<file path="src/rtl/cell_cache_select.sv">
// Per-core tape-cell cache front end: tag lookup with RMW locking, victim
// selection with optional write-back, and a single-outstanding memory fill port.
module cell_cache_select #(
  parameter int         NENTRIES = 4,
  parameter int         ADDR_W   = 16,
  parameter int         DATA_W   = 16,
  parameter logic [3:0] OP_PLUS  = 4'h1,
  parameter logic [3:0] OP_MINUS = 4'h2,
  parameter logic [3:0] OP_BRZ   = 4'h5
) (
  input  logic              i_clk,
  input  logic              i_rst,
  input  logic              i_req_valid,
  input  logic [3:0]        i_req_op,
  input  logic [ADDR_W-1:0] i_req_ptr,
  output logic              o_req_stall,
  output logic [DATA_W-1:0] o_rsp_data,
  input  logic              i_wb_valid,
  input  logic [ADDR_W-1:0] i_wb_ptr,
  input  logic [DATA_W-1:0] i_wb_data,
  output logic              o_wb_err,
  output logic              o_mem_req_valid,
  input  logic              i_mem_req_ready,
  output logic              o_mem_req_we,
  output logic [ADDR_W-1:0] o_mem_req_addr,
  output logic [DATA_W-1:0] o_mem_req_wdata,
  input  logic              i_mem_rsp_valid,
  input  logic [DATA_W-1:0] i_mem_rsp_data
);

  localparam int IDX_W = (NENTRIES > 1) ? $clog2(NENTRIES) : 1;

  localparam logic [1:0] S_IDLE      = 2'd0;
  localparam logic [1:0] S_EVICT_WR  = 2'd1;
  localparam logic [1:0] S_FILL_REQ  = 2'd2;
  localparam logic [1:0] S_FILL_WAIT = 2'd3;

  logic [1:0]          r_state;
  logic [IDX_W-1:0]    r_rr_ptr;
  logic [NENTRIES-1:0] r_valid;
  logic [NENTRIES-1:0] r_locked;
  logic [NENTRIES-1:0] r_dirty;
  logic [ADDR_W-1:0]   r_tag  [NENTRIES];
  logic [DATA_W-1:0]   r_data [NENTRIES];
  logic                r_fill_busy;
  logic [IDX_W-1:0]    r_fill_idx;
  logic [ADDR_W-1:0]   r_fill_tag;
  logic                r_wb_err;

  logic             w_need;
  logic             w_rmw;
  logic             w_hit_raw;
  logic             w_hit;
  logic [IDX_W-1:0] w_hit_idx;
  logic             w_match_any;
  logic             w_pend;
  logic             w_wb_hit;
  logic [IDX_W-1:0] w_wb_idx;
  logic             w_inv_found;
  logic [IDX_W-1:0] w_inv_idx;
  logic             w_rr_found;
  logic [IDX_W-1:0] w_rr_idx;
  logic             w_tgt_found;
  logic [IDX_W-1:0] w_tgt_idx;
  logic             w_tgt_evict;
  logic             w_tgt_dirty;
  logic [IDX_W-1:0] w_rr_next;
  logic [1:0]       w_state_nxt;
  logic             w_start;
  logic             w_evict_done;
  logic             w_fill_done;

  assign w_need = i_req_valid &&
                  ((i_req_op == OP_PLUS) || (i_req_op == OP_MINUS) || (i_req_op == OP_BRZ));
  assign w_rmw  = (i_req_op == OP_PLUS) || (i_req_op == OP_MINUS);
  assign w_pend = r_fill_busy && (r_fill_tag == i_req_ptr);

  // Tag compare for the request and for the write-back port.
  // The entry being evicted is never handed out, so it cannot be locked mid-eviction.
  always_comb begin
    w_hit_raw   = 1'b0;
    w_hit_idx   = '0;
    w_match_any = 1'b0;
    w_wb_hit    = 1'b0;
    w_wb_idx    = '0;
    for (int i = 0; i < NENTRIES; i++) begin
      if (r_valid[i] && (r_tag[i] == i_req_ptr)) begin
        w_match_any = 1'b1;
        if (!r_locked[i] && !(r_fill_busy && (r_fill_idx == IDX_W'(i)))) begin
          w_hit_raw = 1'b1;
          w_hit_idx = IDX_W'(i);
        end else begin
          w_hit_raw = w_hit_raw;
        end
      end else begin
        w_match_any = w_match_any;
      end
      if (r_valid[i] && r_locked[i] && (r_tag[i] == i_wb_ptr)) begin
        w_wb_hit = 1'b1;
        w_wb_idx = IDX_W'(i);
      end else begin
        w_wb_hit = w_wb_hit;
      end
    end
  end

  assign w_hit       = w_need && w_hit_raw;
  assign o_req_stall = w_need && !w_hit_raw;
  assign o_rsp_data  = w_hit ? r_data[w_hit_idx] : '0;
  assign o_wb_err    = r_wb_err;

  // Target choice: lowest invalid entry, else round-robin over unlocked valid entries.
  always_comb begin : victim_sel
    int j;
    j           = 0;
    w_inv_found = 1'b0;
    w_inv_idx   = '0;
    w_rr_found  = 1'b0;
    w_rr_idx    = '0;
    for (int i = NENTRIES - 1; i >= 0; i--) begin
      if (!r_valid[i]) begin
        w_inv_found = 1'b1;
        w_inv_idx   = IDX_W'(i);
      end else begin
        w_inv_found = w_inv_found;
      end
    end
    for (int k = NENTRIES - 1; k >= 0; k--) begin
      j = int'(r_rr_ptr) + k;
      if (j >= NENTRIES) begin
        j = j - NENTRIES;
      end else begin
        j = j;
      end
      if (r_valid[j] && !r_locked[j]) begin
        w_rr_found = 1'b1;
        w_rr_idx   = IDX_W'(j);
      end else begin
        w_rr_found = w_rr_found;
      end
    end
  end

  assign w_tgt_found = w_inv_found || w_rr_found;
  assign w_tgt_idx   = w_inv_found ? w_inv_idx : w_rr_idx;
  assign w_tgt_evict = !w_inv_found;
  assign w_tgt_dirty = !w_inv_found && r_dirty[w_rr_idx];
  assign w_rr_next   = (w_rr_idx == IDX_W'(NENTRIES - 1)) ? '0 : (w_rr_idx + IDX_W'(1));

  // Miss FSM next state and memory request port decode.
  always_comb begin
    w_state_nxt     = r_state;
    w_start         = 1'b0;
    w_evict_done    = 1'b0;
    w_fill_done     = 1'b0;
    o_mem_req_valid = 1'b0;
    o_mem_req_we    = 1'b0;
    o_mem_req_addr  = '0;
    o_mem_req_wdata = '0;
    case (r_state)
      S_IDLE: begin
        if (w_need && !w_match_any && !w_pend && w_tgt_found) begin
          w_start     = 1'b1;
          w_state_nxt = w_tgt_dirty ? S_EVICT_WR : S_FILL_REQ;
        end else begin
          w_state_nxt = S_IDLE;
        end
      end
      S_EVICT_WR: begin
        o_mem_req_valid = 1'b1;
        o_mem_req_we    = 1'b1;
        o_mem_req_addr  = r_tag[r_fill_idx];
        o_mem_req_wdata = r_data[r_fill_idx];
        if (i_mem_req_ready) begin
          w_evict_done = 1'b1;
          w_state_nxt  = S_FILL_REQ;
        end else begin
          w_state_nxt = S_EVICT_WR;
        end
      end
      S_FILL_REQ: begin
        o_mem_req_valid = 1'b1;
        o_mem_req_addr  = r_fill_tag;
        if (i_mem_req_ready) begin
          w_state_nxt = S_FILL_WAIT;
        end else begin
          w_state_nxt = S_FILL_REQ;
        end
      end
      S_FILL_WAIT: begin
        if (i_mem_rsp_valid) begin
          w_fill_done = 1'b1;
          w_state_nxt = S_IDLE;
        end else begin
          w_state_nxt = S_FILL_WAIT;
        end
      end
      default: begin
        w_state_nxt = S_IDLE;
      end
    endcase
  end

  // Entry array, fill tracker, round-robin pointer and wb error pulse.
  always_ff @(posedge i_clk or posedge i_rst) begin
    if (i_rst) begin
      r_state     <= S_IDLE;
      r_rr_ptr    <= '0;
      r_valid     <= '0;
      r_locked    <= '0;
      r_dirty     <= '0;
      r_fill_busy <= 1'b0;
      r_fill_idx  <= '0;
      r_fill_tag  <= '0;
      r_wb_err    <= 1'b0;
      for (int i = 0; i < NENTRIES; i++) begin
        r_tag[i]  <= '0;
        r_data[i] <= '0;
      end
    end else begin
      r_state  <= w_state_nxt;
      r_wb_err <= i_wb_valid && !w_wb_hit;
      if (w_hit && w_rmw) begin
        r_locked[w_hit_idx] <= 1'b1;
      end
      if (i_wb_valid && w_wb_hit) begin
        r_data[w_wb_idx]   <= i_wb_data;
        r_locked[w_wb_idx] <= 1'b0;
        r_dirty[w_wb_idx]  <= 1'b1;
      end
      if (w_start) begin
        r_fill_busy <= 1'b1;
        r_fill_idx  <= w_tgt_idx;
        r_fill_tag  <= i_req_ptr;
        if (w_tgt_evict) begin
          r_rr_ptr <= w_rr_next;
        end
        // A clean victim is dropped now; a dirty one stays until its write-back lands.
        if (w_tgt_evict && !w_tgt_dirty) begin
          r_valid[w_tgt_idx] <= 1'b0;
        end
      end
      if (w_evict_done) begin
        r_valid[r_fill_idx] <= 1'b0;
        r_dirty[r_fill_idx] <= 1'b0;
      end
      if (w_fill_done) begin
        r_valid[r_fill_idx]  <= 1'b1;
        r_locked[r_fill_idx] <= 1'b0;
        r_dirty[r_fill_idx]  <= 1'b0;
        r_tag[r_fill_idx]    <= r_fill_tag;
        r_data[r_fill_idx]   <= i_mem_rsp_data;
        r_fill_busy          <= 1'b0;
      end
    end
  end

endmodule

</file>
<file path="config.mk">
export PLATFORM = ihp-sg13g2
export DESIGN_NAME = cell_cache_select
export DESIGN_NICKNAME = d
export VERILOG_FILES = /design/src/rtl/cell_cache_select.sv
export SDC_FILE = /design/constraint.sdc
export NUM_CORES = 1
export LEC_CHECK = 0
export BUFFER_PORTS_ARGS = -buffer_cell sg13g2_buf_4
export CORE_UTILIZATION = 50
export DETAILED_ROUTE_END_ITERATION = 8
export PLACE_DENSITY_LB_ADDON = 0.3
export SLEW_MARGIN = 30
export SYNTH_ARGS = -nofsm -noshare
export SYNTH_HDL_FRONTEND = slang
export SYNTH_SLANG_ARGS = --single-unit
</file>
<file path="constraint.sdc">
create_clock -name i_clk -period 7.9 [get_ports i_clk]
set_input_delay 0.395 -clock i_clk [delete_from_list [all_inputs] [get_ports i_clk]]
set_output_delay 0.395 -clock i_clk [all_outputs]
set_load 0.05 [all_outputs]
</file>
# Yosys cells after proc, flatten, opt, wreduce, memory -nomap -nowiden
# Cells that the tools add are included.
classes:
  addsub: 8
  order_cmp: 22
  eq_ne: 19
  muxes: 128
  bitwise: 16
  n_reduce_logical: 68
op_table:
  columns: ["operator", "count"]
  rows:
  - ["bitwise mux 64 bit", 3]
  - ["2-to-1 mux 16 bit", 10]
  - ["equality test 16 bit", 9]
  - ["< comparator 32 x 4 -> 1 bit, second input constant", 4]
  - ["2-to-1 mux 32 bit", 4]
  - ["2-to-1 mux 64 bit", 2]
  - ["binary-select mux 16 bit (select 2 bit)", 3]
  - ["demux 16 bit (select 2 bit)", 2]
  - ["2-to-1 mux 1 bit", 59]
  - ["logical AND 1 bit", 42]
  - ["2-to-1 mux 2 bit", 20]
  - ["2-to-1 mux 4 bit", 10]
  - ["case mux 16 bit (2 select lines)", 1]
  - ["AND 4 bit", 6]
  - ["binary-select mux 1 bit (select 2 bit)", 9]
  - [">= comparator 3 bit, second input constant", 6]
  - ["zero test 1 bit", 18]
  - ["< comparator 2 x 3 -> 1 bit, second input constant", 5]
  - ["inverter 4 bit", 3]
  - ["bitwise OR 4 bit", 3]
  - ["subtractor 3 x 3 -> 4 bit, second input constant", 3]
  - ["equality test 2 bit, second input constant", 5]
  - ["inverter 2 -> 3 bit", 3]
  - ["demux 1 bit (select 2 bit)", 4]
  - ["18 further kinds", 27]
totals:
  reg_bits: 164
  input_bits: 74
  out_inout_bits: 52
  elab_cells: 278

# Logic depth before layout (Yosys ltp)
# Gate-level depths: netlist of the first run.
depth:
  depth_word: 25
  mapped_depth: 11
  ltp_nobuf: 7

# Worst setup path before layout of the first run
# Ideal clock, no wire load.
synth_path:
  path_type: "in2out"
  startpoint: "input i_req_ptr[14]"
  endpoint: "output o_rsp_data[0]"
  arrival_time_ns: 1.659
  t_required_ns: 7.505
  path_slack_ns: 5.846
  path_stages: 9
  cell_sequence: "buf_4 > xnor2_1 > nand4_1 > nor4_2 > and2_1 > buf_4 > nand4_1 > a21o_1 > a21oi_1"
synth_via:
  elab_chain_cells: 12
  word_cells_on_any_way: 26
synth_lines:
  columns: ["element", "line_no", "rtl"]
  rows:
  - ["start, declared", "15", "input logic [ADDR_W-1:0] i_req_ptr,"]
  - ["equality test 16 bit", "87", "if (r_valid[i] && (r_tag[i] == i_req_ptr)) begin"]
  - ["logical AND 1 bit", "87", null]
  - ["2-to-1 mux 1 bit", "87", null]
  - ["2-to-1 mux 2 bit", "89", "if (!r_locked[i] && !(r_fill_busy && (r_fill_idx == IDX_W'(i)))) begin"]
  - ["2-to-1 mux 2 bit", "87", null]
  - ["2-to-1 mux 2 bit", "89", null]
  - ["2-to-1 mux 2 bit", "87", null]
  - ["inverter 2 -> 3 bit (implied by the code)", "109", "assign o_rsp_data = w_hit ? r_data[w_hit_idx] : '0;"]
  - ["binary-select mux 16 bit (select 2 bit)", "109", null]
  - ["2-to-1 mux 16 bit (implied by the code) (2 in series)", "109", null]
  - ["2-to-1 mux 16 bit (*)", "109", null]
  - ["end, declared", "17", "output logic [DATA_W-1:0] o_rsp_data,"]
# Every way passes the cells marked *; elsewhere a longest branch is shown, timed or not. The select of a mux whose other input is x is not followed.

# Final worst setup path of the first run
layout_path:
  startpoint: "register r_fill_idx[0]"
  endpoint: "output o_rsp_data[7]"
layout_via:
  elab_chain_cells: 15
  word_cells_on_any_way: 36
layout_lines:
  columns: ["element", "line_no", "rtl"]
  rows:
  - ["start, declared", "46", "logic [IDX_W-1:0] r_fill_idx;"]
  - ["start signal, assigned", "233", "r_fill_idx <= w_tgt_idx;"]
  - ["equality test 2 x 1 -> 1 bit", "89", null]
  - ["logical AND 1 bit", "89", null]
  - ["zero test 1 bit", "89", null]
  - ["logical AND 1 bit", "89", null]
  - ["2-to-1 mux 1 bit", "89", null]
  - ["2-to-1 mux 1 bit", "87", null]
  - ["2-to-1 mux 2 bit", "89", null]
  - ["2-to-1 mux 2 bit", "87", null]
  - ["2-to-1 mux 2 bit", "89", null]
  - ["2-to-1 mux 2 bit", "87", null]
  - ["inverter 2 -> 3 bit (implied by the code)", "109", null]
  - ["binary-select mux 16 bit (select 2 bit)", "109", null]
  - ["2-to-1 mux 16 bit (implied by the code) (2 in series)", "109", null]
  - ["2-to-1 mux 16 bit (*)", "109", null]
# Marked as above.

==> results of run 1 <==
## stage by stage
stage                     hold WS, ns  setup slack (ns)  utilization (%)  cells
after floorplan                 0.263              4.51                -   1001
after global placement          0.280              5.28             54.0   1117
after detailed placement        0.281              5.20             54.0   1117
after CTS                       0.198              4.86             58.0   1170
after global routing            0.187              4.65             58.0   1170
final                           0.223              4.87             58.0   1170
## critical path, delay by kind of cell, from the launching register on
family                 cells  cell delay (ns)
DFF                        1             0.35
and+or+nand+nor            4             0.69
AOI/OAI and AO/OA          2             0.30
buffers and inverters      4             0.93
## cell families after synthesis
logic type	Yosys count	share of synthesized area, %
AOI/OAI and AO/OA	99	5.45
xor gates and xnor gates	145	10.6
buffers and inverters	127	6.73
DFF	164	40.6
muxes	244	25.7
and+or+nand+nor	222	10.8
## report_power, final
part	switching (mW)	internal, mW
Combinational	0.565	0.649
Sequential	0.245	1.52
Clock	0.278	0.602
## cells in the final DEF (no fill, tap or decap), types with 28 or more instances in the layout
cell	Yosys	final
nand4_1	48	48
mux2_1	211	211
inv_1	27	31
and2_1	42	42
a21oi_1	37	37
dfrbpq_1	164	164
xnor2_1	120	120
buf_4	19	125
buf_8	16	33
nor2_1	33	33
buf_1	53	91
mux4_1	33	33
nand2_1	28	28
## registers in the layout, indices dropped and copies added (netlist names)
register and flops:
r_state 2, r_fill_tag 16, o_wb_err 1, r_rr_ptr 2
r_fill_idx 2, r_valid 4, r_data 64, r_fill_busy 1
r_tag 64, r_locked 4, r_dirty 4
## per-layer routing
layer | vias to the layer above | wire, um
Metal1 | 4056 | -
Metal2 | 3867 | 21600
Metal3 | 216 | 21800
Metal4 | 0 | 1460
Metal5 | - | 0
## area by class of cell
| class | count | area (um^2) | area share (%) |
|---|---|---|---|
| repair buffers | 216 | 2470 | 11.0 |
| clock buffers | 49 | 1500 | 6.66 |
| inverters | 27 | 147 | 0.651 |
| multi-input cells | 710 | 10400 | 46.1 |
| flip-flops and latches | 164 | 8030 | 35.6 |
| clock inverters | 4 | 21.8 | 0.0964 |
## final timing paths
| check | end | cells past startpoint |
|---|---|---|
| setup reg to reg | r_data[55] | 8 |
| setup / recovery | o_rsp_data[7] | 10 |
| max in group asynchronous | r_tag[2] | 6 |
| hold reg to reg | r_dirty[3] | 2 |
| hold / removal | r_data[56] | 2 |
| min in group asynchronous | r_fill_tag[12] | 2 |
==> summary.txt, run 1 <==
Pwr
  • Final Power: 3.86 mW
  • Leakage power: 1200 nW
  • Cell Pwr Density: 171 nW/um^2
  • Maximum VDD drop: 2.29 mV

Global routing
  • Initial antenna violation count: 0
  • Metal4 Usage GRT: 0.160%
  • Number of global-route vias before repair: 8677
  • Total grt overflow: 0
  • Metal2 Use GR: 25.3%
  • Gr busiest metal: Metal2
  • Pin count of the biggest net entering global routing: 17
  • Global routing usage on Metal3: 18.9%
  • GRT Resource Usage Total: 10.9%
  • First-pass GRT wire length: 67600 um

Cells and area
  • ANT cells: 0
  • Layout Nets: 1242
  • Filler cells: 1963
  • Layout cell share with drive strength beyond 1: 16.6%
  • Syn-to-layout area delta: 14.3%
  • Design area: 22600 um^2

Die
  • Cell Rows: 52
  • Initial Util: 50.7%
  • Die width: 234 um
  • Core area: 39000 um^2
  • Top Ports: 126
  • Die area: 54700 um^2
  • # Taps: 0
  • Die height: 234 um

Yosys
  • Average size of a mapped cell: 19.7 um^2
  • Synth top area cells: dfrbpq_1, mux2_1, xnor2_1, mux4_1, nand4_1
  • Top-area cell type share of the netlist area: 40.6%
  • Ys Warns: 1
  • Most common cell in the synthesized netlist: mux2_1
  • Sequential share of the synthesized area: 40.6%
  • FF+latch count, synth: 164
  • Most common flop cell mapped by yosys: dfrbpq_1
  • Post-Syn Instances: 1001
  • Netlist cell types: 34
  • Top post-synthesis cells by count: mux2_1, dfrbpq_1, xnor2_1, buf_1, nand4_1
  • Mapped Area: 19800 um^2
  • Synth area leader: dfrbpq_1
  • Mapped Nets: 1075

Timing
  • Max-slew violations: 0
  • Max-fanout violation count: 1
  • Fin crit share: 38.3%
  • Setup TNS: 0 ns
  • FMAX: 0.330 GHz
  • Period minus WS final: 3.03 ns
  • Final setup fails: 0
  • Layout Skew: 0.00906 ns
  • Least-Margin Pin Slew: 0.511 ns
  • Unrepaired setup endpoints after global routing: false
  • Max-slew headroom: 79.6%
  • Final hold vios: 0

Clock tree
  • Post_cts resized: 0
  • Post-CTS Hold Fix Bufs: 0
  • Clock Path Buffers: 3
  • Reg clk slew, reported paths: 0.03 ns
  • Setup bufs post-CTS: 0
  • Clock Root Buffer: buf_8
  • Inserted Clock Buffers: 49
  • Sink count of the clock tree: 164
  • CTS tree: built
  • H-tree depth: 5
  • Clk Latency, worst-skew pair: 0.37 ns

Detailed routing
  • First drt pass iteration count: 5
  • Final ANT Viol Nets: 0
  • Drt initial violations: 451
  • DRC Markers: 0
  • Vias/cell: 6.96
  • DR vias: 8139
  • Routed Wire Length: 44900 um
  • Routed WL per cell: 38.4 um

Critical path
  • Crit-path max cell delay: 0.35 ns
  • CP startpoint kind: flip-flop
  • R2r setup slk: 5.72 ns
  • Crit. Startpoint: r_fill_idx[0]
  • CP Class: flip-flop to output port
  • Crit-path cells: buf_1 > nor2b_1 > a21oi_1 > nand3_1 > nand4_1 > nand2b_2 > buf_1 > buf_1 > a21oi_2 > buf_4
  • Crit-path most repeated cell: buf_1
  • Slowest CP cell: dfrbpq_1
  • WP data arrival: 2.63 ns
  • Crit end category: output port
  • CP required: 7.51 ns
  • FF-to-FF Start: r_tag[52]
  • CP Max Fanout: 8

Hold path
  • Tightest Hold Check Type: input pin to flip-flop
  • HP Start: i_mem_rsp_data[8]

Placed design
  • Cell Area, Placed: 21100 um^2
  • RePlAce Congestion: 0.543
  • Detail Placement HPWL: 34800 um
  • Port bufs: 125

Run status
  • Failing checks: max-fanout violations
  • Status: complete, but fails checks

Flow run
  • MaxCap Viol Count: 0
Power figures use the tool's default switching activity.
==> run 2, diff against run 1 <==
==> constraint.sdc (replaced) <==
create_clock -name i_clk -period 2.65 [get_ports i_clk]
set_input_delay 0.1325 -clock i_clk [delete_from_list [all_inputs] [get_ports i_clk]]
set_output_delay 0.1325 -clock i_clk [all_outputs]
set_load 0.05 [all_outputs]
==> summary.txt, run 2 (synthesis gave the netlist of run 1 again) <==
Run status
  • Status: complete, but fails checks
  • Failing checks: max-fanout violations

Placed design
  • Detail Placement HPWL: 35000 um (+0.66%)
  • Port bufs: 125 (unchanged)
  • Pre-CTS setup slack: 0.480 ns (-4.72 ns)
  • Cell Area, Placed: 21100 um^2 (+0.41%)
  • RePlAce Congestion: 0.514 (-5.3%)
  • Placed instance count: 1128 (+0.98%)

Die
  • # Taps: 0 (unchanged)
  • Cell Rows: 52 (unchanged)
  • Initial Util: 50.7% (unchanged)
  • Die height: 234 um (unchanged)
  • Top Ports: 126 (unchanged)
  • Core area: 39000 um^2 (unchanged)
  • Die width: 234 um (unchanged)
  • Die area: 54700 um^2 (unchanged)

Cells and area
  • ANT cells: 0 (unchanged)
  • Most frequent cells in the layout: mux2_1, dfrbpq_1, buf_4
  • Layout Nets: 1289 (+3.8%)
  • Design area: 23200 um^2 (+2.9%)
  • Layout cell share with drive strength beyond 1: 16.6% (+0.017 points)
  • Syn-to-layout area delta: 17.6%
  • Non-filler cells, final: 1217 (+4.0%)
  • Most common cell after layout, fill and taps aside: mux2_1
  • Biggest regs: r_data x64, r_tag x64, r_fill_tag x16

Global routing
  • Metal2 Use GR: 26.4% (+1.1 points)
  • Total grt overflow: 0 (unchanged)
  • First-pass GRT wire length: 68800 um (+1.9%)
  • Pin count of the biggest net entering global routing: 17 (unchanged)
  • Global routing usage on Metal3: 18.7% (-0.19 points)
  • Number of global-route vias before repair: 8936 (+3.0%)
  • Gr busiest metal: Metal2
  • GRT Resource Usage Total: 11.1% (+0.16 points)
  • Initial antenna violation count: 0 (unchanged)
  • Metal4 Usage GRT: 0.0319% (-0.13 points)

Critical path
  • Crit. Startpoint: r_tag[40]
  • CP Class: flip-flop to output port
  • Crit-path most repeated cell: nand4_1
  • Slowest CP cell: nor4_2
  • WP data arrival: 2.40 ns (-0.23 ns)
  • Worst r2r path cells: 8 (unchanged)
  • Crit end category: output port
  • CP startpoint kind: flip-flop
  • CP Max Fanout: 8 (unchanged)
  • FF-to-FF Start: r_tag[52]
  • CP required: 2.52 ns (-4.99 ns)
  • Crit-path cells: xnor2_1 > nand4_1 > nor4_2 > and2_2 > buf_1 > nand4_1 > a21o_1 > a21oi_2 > buf_4
  • Crit-path max cell delay: 0.33 ns (-0.02 ns)

Detailed routing
  • DR vias: 8300 (+2.0%)
  • Routed Wire Length: 45900 um (+2.3%)
  • DRC Markers: 0 (unchanged)
  • Final ANT Viol Nets: 0 (unchanged)
  • Drt initial violations: 416 (-7.8%)
  • First drt pass iteration count: 5 (unchanged)
  • Vias/cell: 6.82 (-2.0%)
  • Routed WL per cell: 37.7 um (-1.7%)

Timing
  • Layout Skew: 0.0127 ns (+0.00365 ns)
  • Least-Margin Pin Slew: 0.547 ns (+0.0362 ns)
  • Max-slew headroom: 78.2% (-1.4 points)
  • Max-fanout violation count: 1 (unchanged)
  • Period minus WS final: 2.53 ns
  • Setup TNS: 0 ns (unchanged)
  • Final hold vios: 0 (unchanged)
  • FMAX: 0.395 GHz
  • Max-slew violations: 0 (unchanged)
  • Final setup fails: 0 (unchanged)
  • Fin crit share: 95.5%
  • Unrepaired setup endpoints after global routing: false
  • Worst setup margin: 0.118 ns (-4.75 ns)

Pwr
  • Leakage power: 1160 nW (-2.8%)
  • Maximum VDD drop: 8.38 mV (+270%)
  • Final Power: 11.6 mW (+200%)
  • Cell Pwr Density: 498 nW/um^2 (+190%)

Flow run
  • MaxCap Viol Count: 0 (unchanged)

Clock tree
  • CTS tree: built
  • Clk Latency, worst-skew pair: 0.38 ns (about the same)
  • Sink count of the clock tree: 164 (unchanged)
  • Clock Path Buffers: 3 (unchanged)
  • Clock Root Buffer: buf_8
  • H-tree depth: 5 (unchanged)
  • Inserted Clock Buffers: 49 (unchanged)
  • Reg clk slew, reported paths: 0.03 ns (about the same)

Hold path
  • Hold depth: 4 (+2)
  • HP Start: i_mem_rsp_valid
  • Tightest Hold Check Type: input pin to flip-flop
==> run 2: cell type report <==
class                   instances  area (um^2)
clock buffers                  49         1500
clock inverters                 4         21.8
fillers                      1965        15700
inverters                      27          149
multi-input cells             710        10400
flip-flops and latches        164         8030
repair buffers                263         3140
==> run 2: path summary, 6_finish.rpt <==
path / to / slack [ns]
hold / removal: r_state[1] / 0.03
setup reg to reg: r_data[62] / 0.44
min in group asynchronous: r_fill_tag[9] / 0.38
max in group asynchronous: r_tag[1] / 1.42
hold reg to reg: r_dirty[3] / 0.29
setup / recovery: o_rsp_data[7] / 0.12
==> run 2: metal layers <==
metal   vias up  routed length (um)  part of all wire (%)
Metal1     4132                   -                     -
Metal2     3940               22700                    50
Metal3      222               21900                    48
Metal4        6                1230                   2.7
Metal5        -                  24                 0.052
==> run 2: through the flow <==
stage          hold slack (ns)  util [%]
3_5_place_dp             0.279      54.3
5_1_grt                 0.0108      59.7
2_1_floorplan            0.262         -
3_3_place_gp             0.280      54.3
6_report                0.0254      59.7
4_1_cts                0.00494      59.6
==> run 2: worst max-delay path: cells and delay by family, from the launching register on <==
family	cells	cell delay, ns
AOI/OAI and AO/OA	2	0.23
xor gates and xnor gates	1	0.22
buffers and inverters	2	0.38
DFF	1	0.22
and+or+nand+nor	4	0.98
==> run 2: power by group <==
part	switching, mW	total (mW)	internal [mW]
combinational	1.73	3.71	1.97
clock	0.844	2.64	1.79
sequential	0.697	5.24	4.54
total	3.27	11.6	8.30
==> run 2: timing repair <==
item	4_1_cts	5_1_grt
hold endpoints to repair	82	0
hold buffers	34	0
setup buffers	0	2
setup endpoints to repair	0	9
resized for setup	0	3
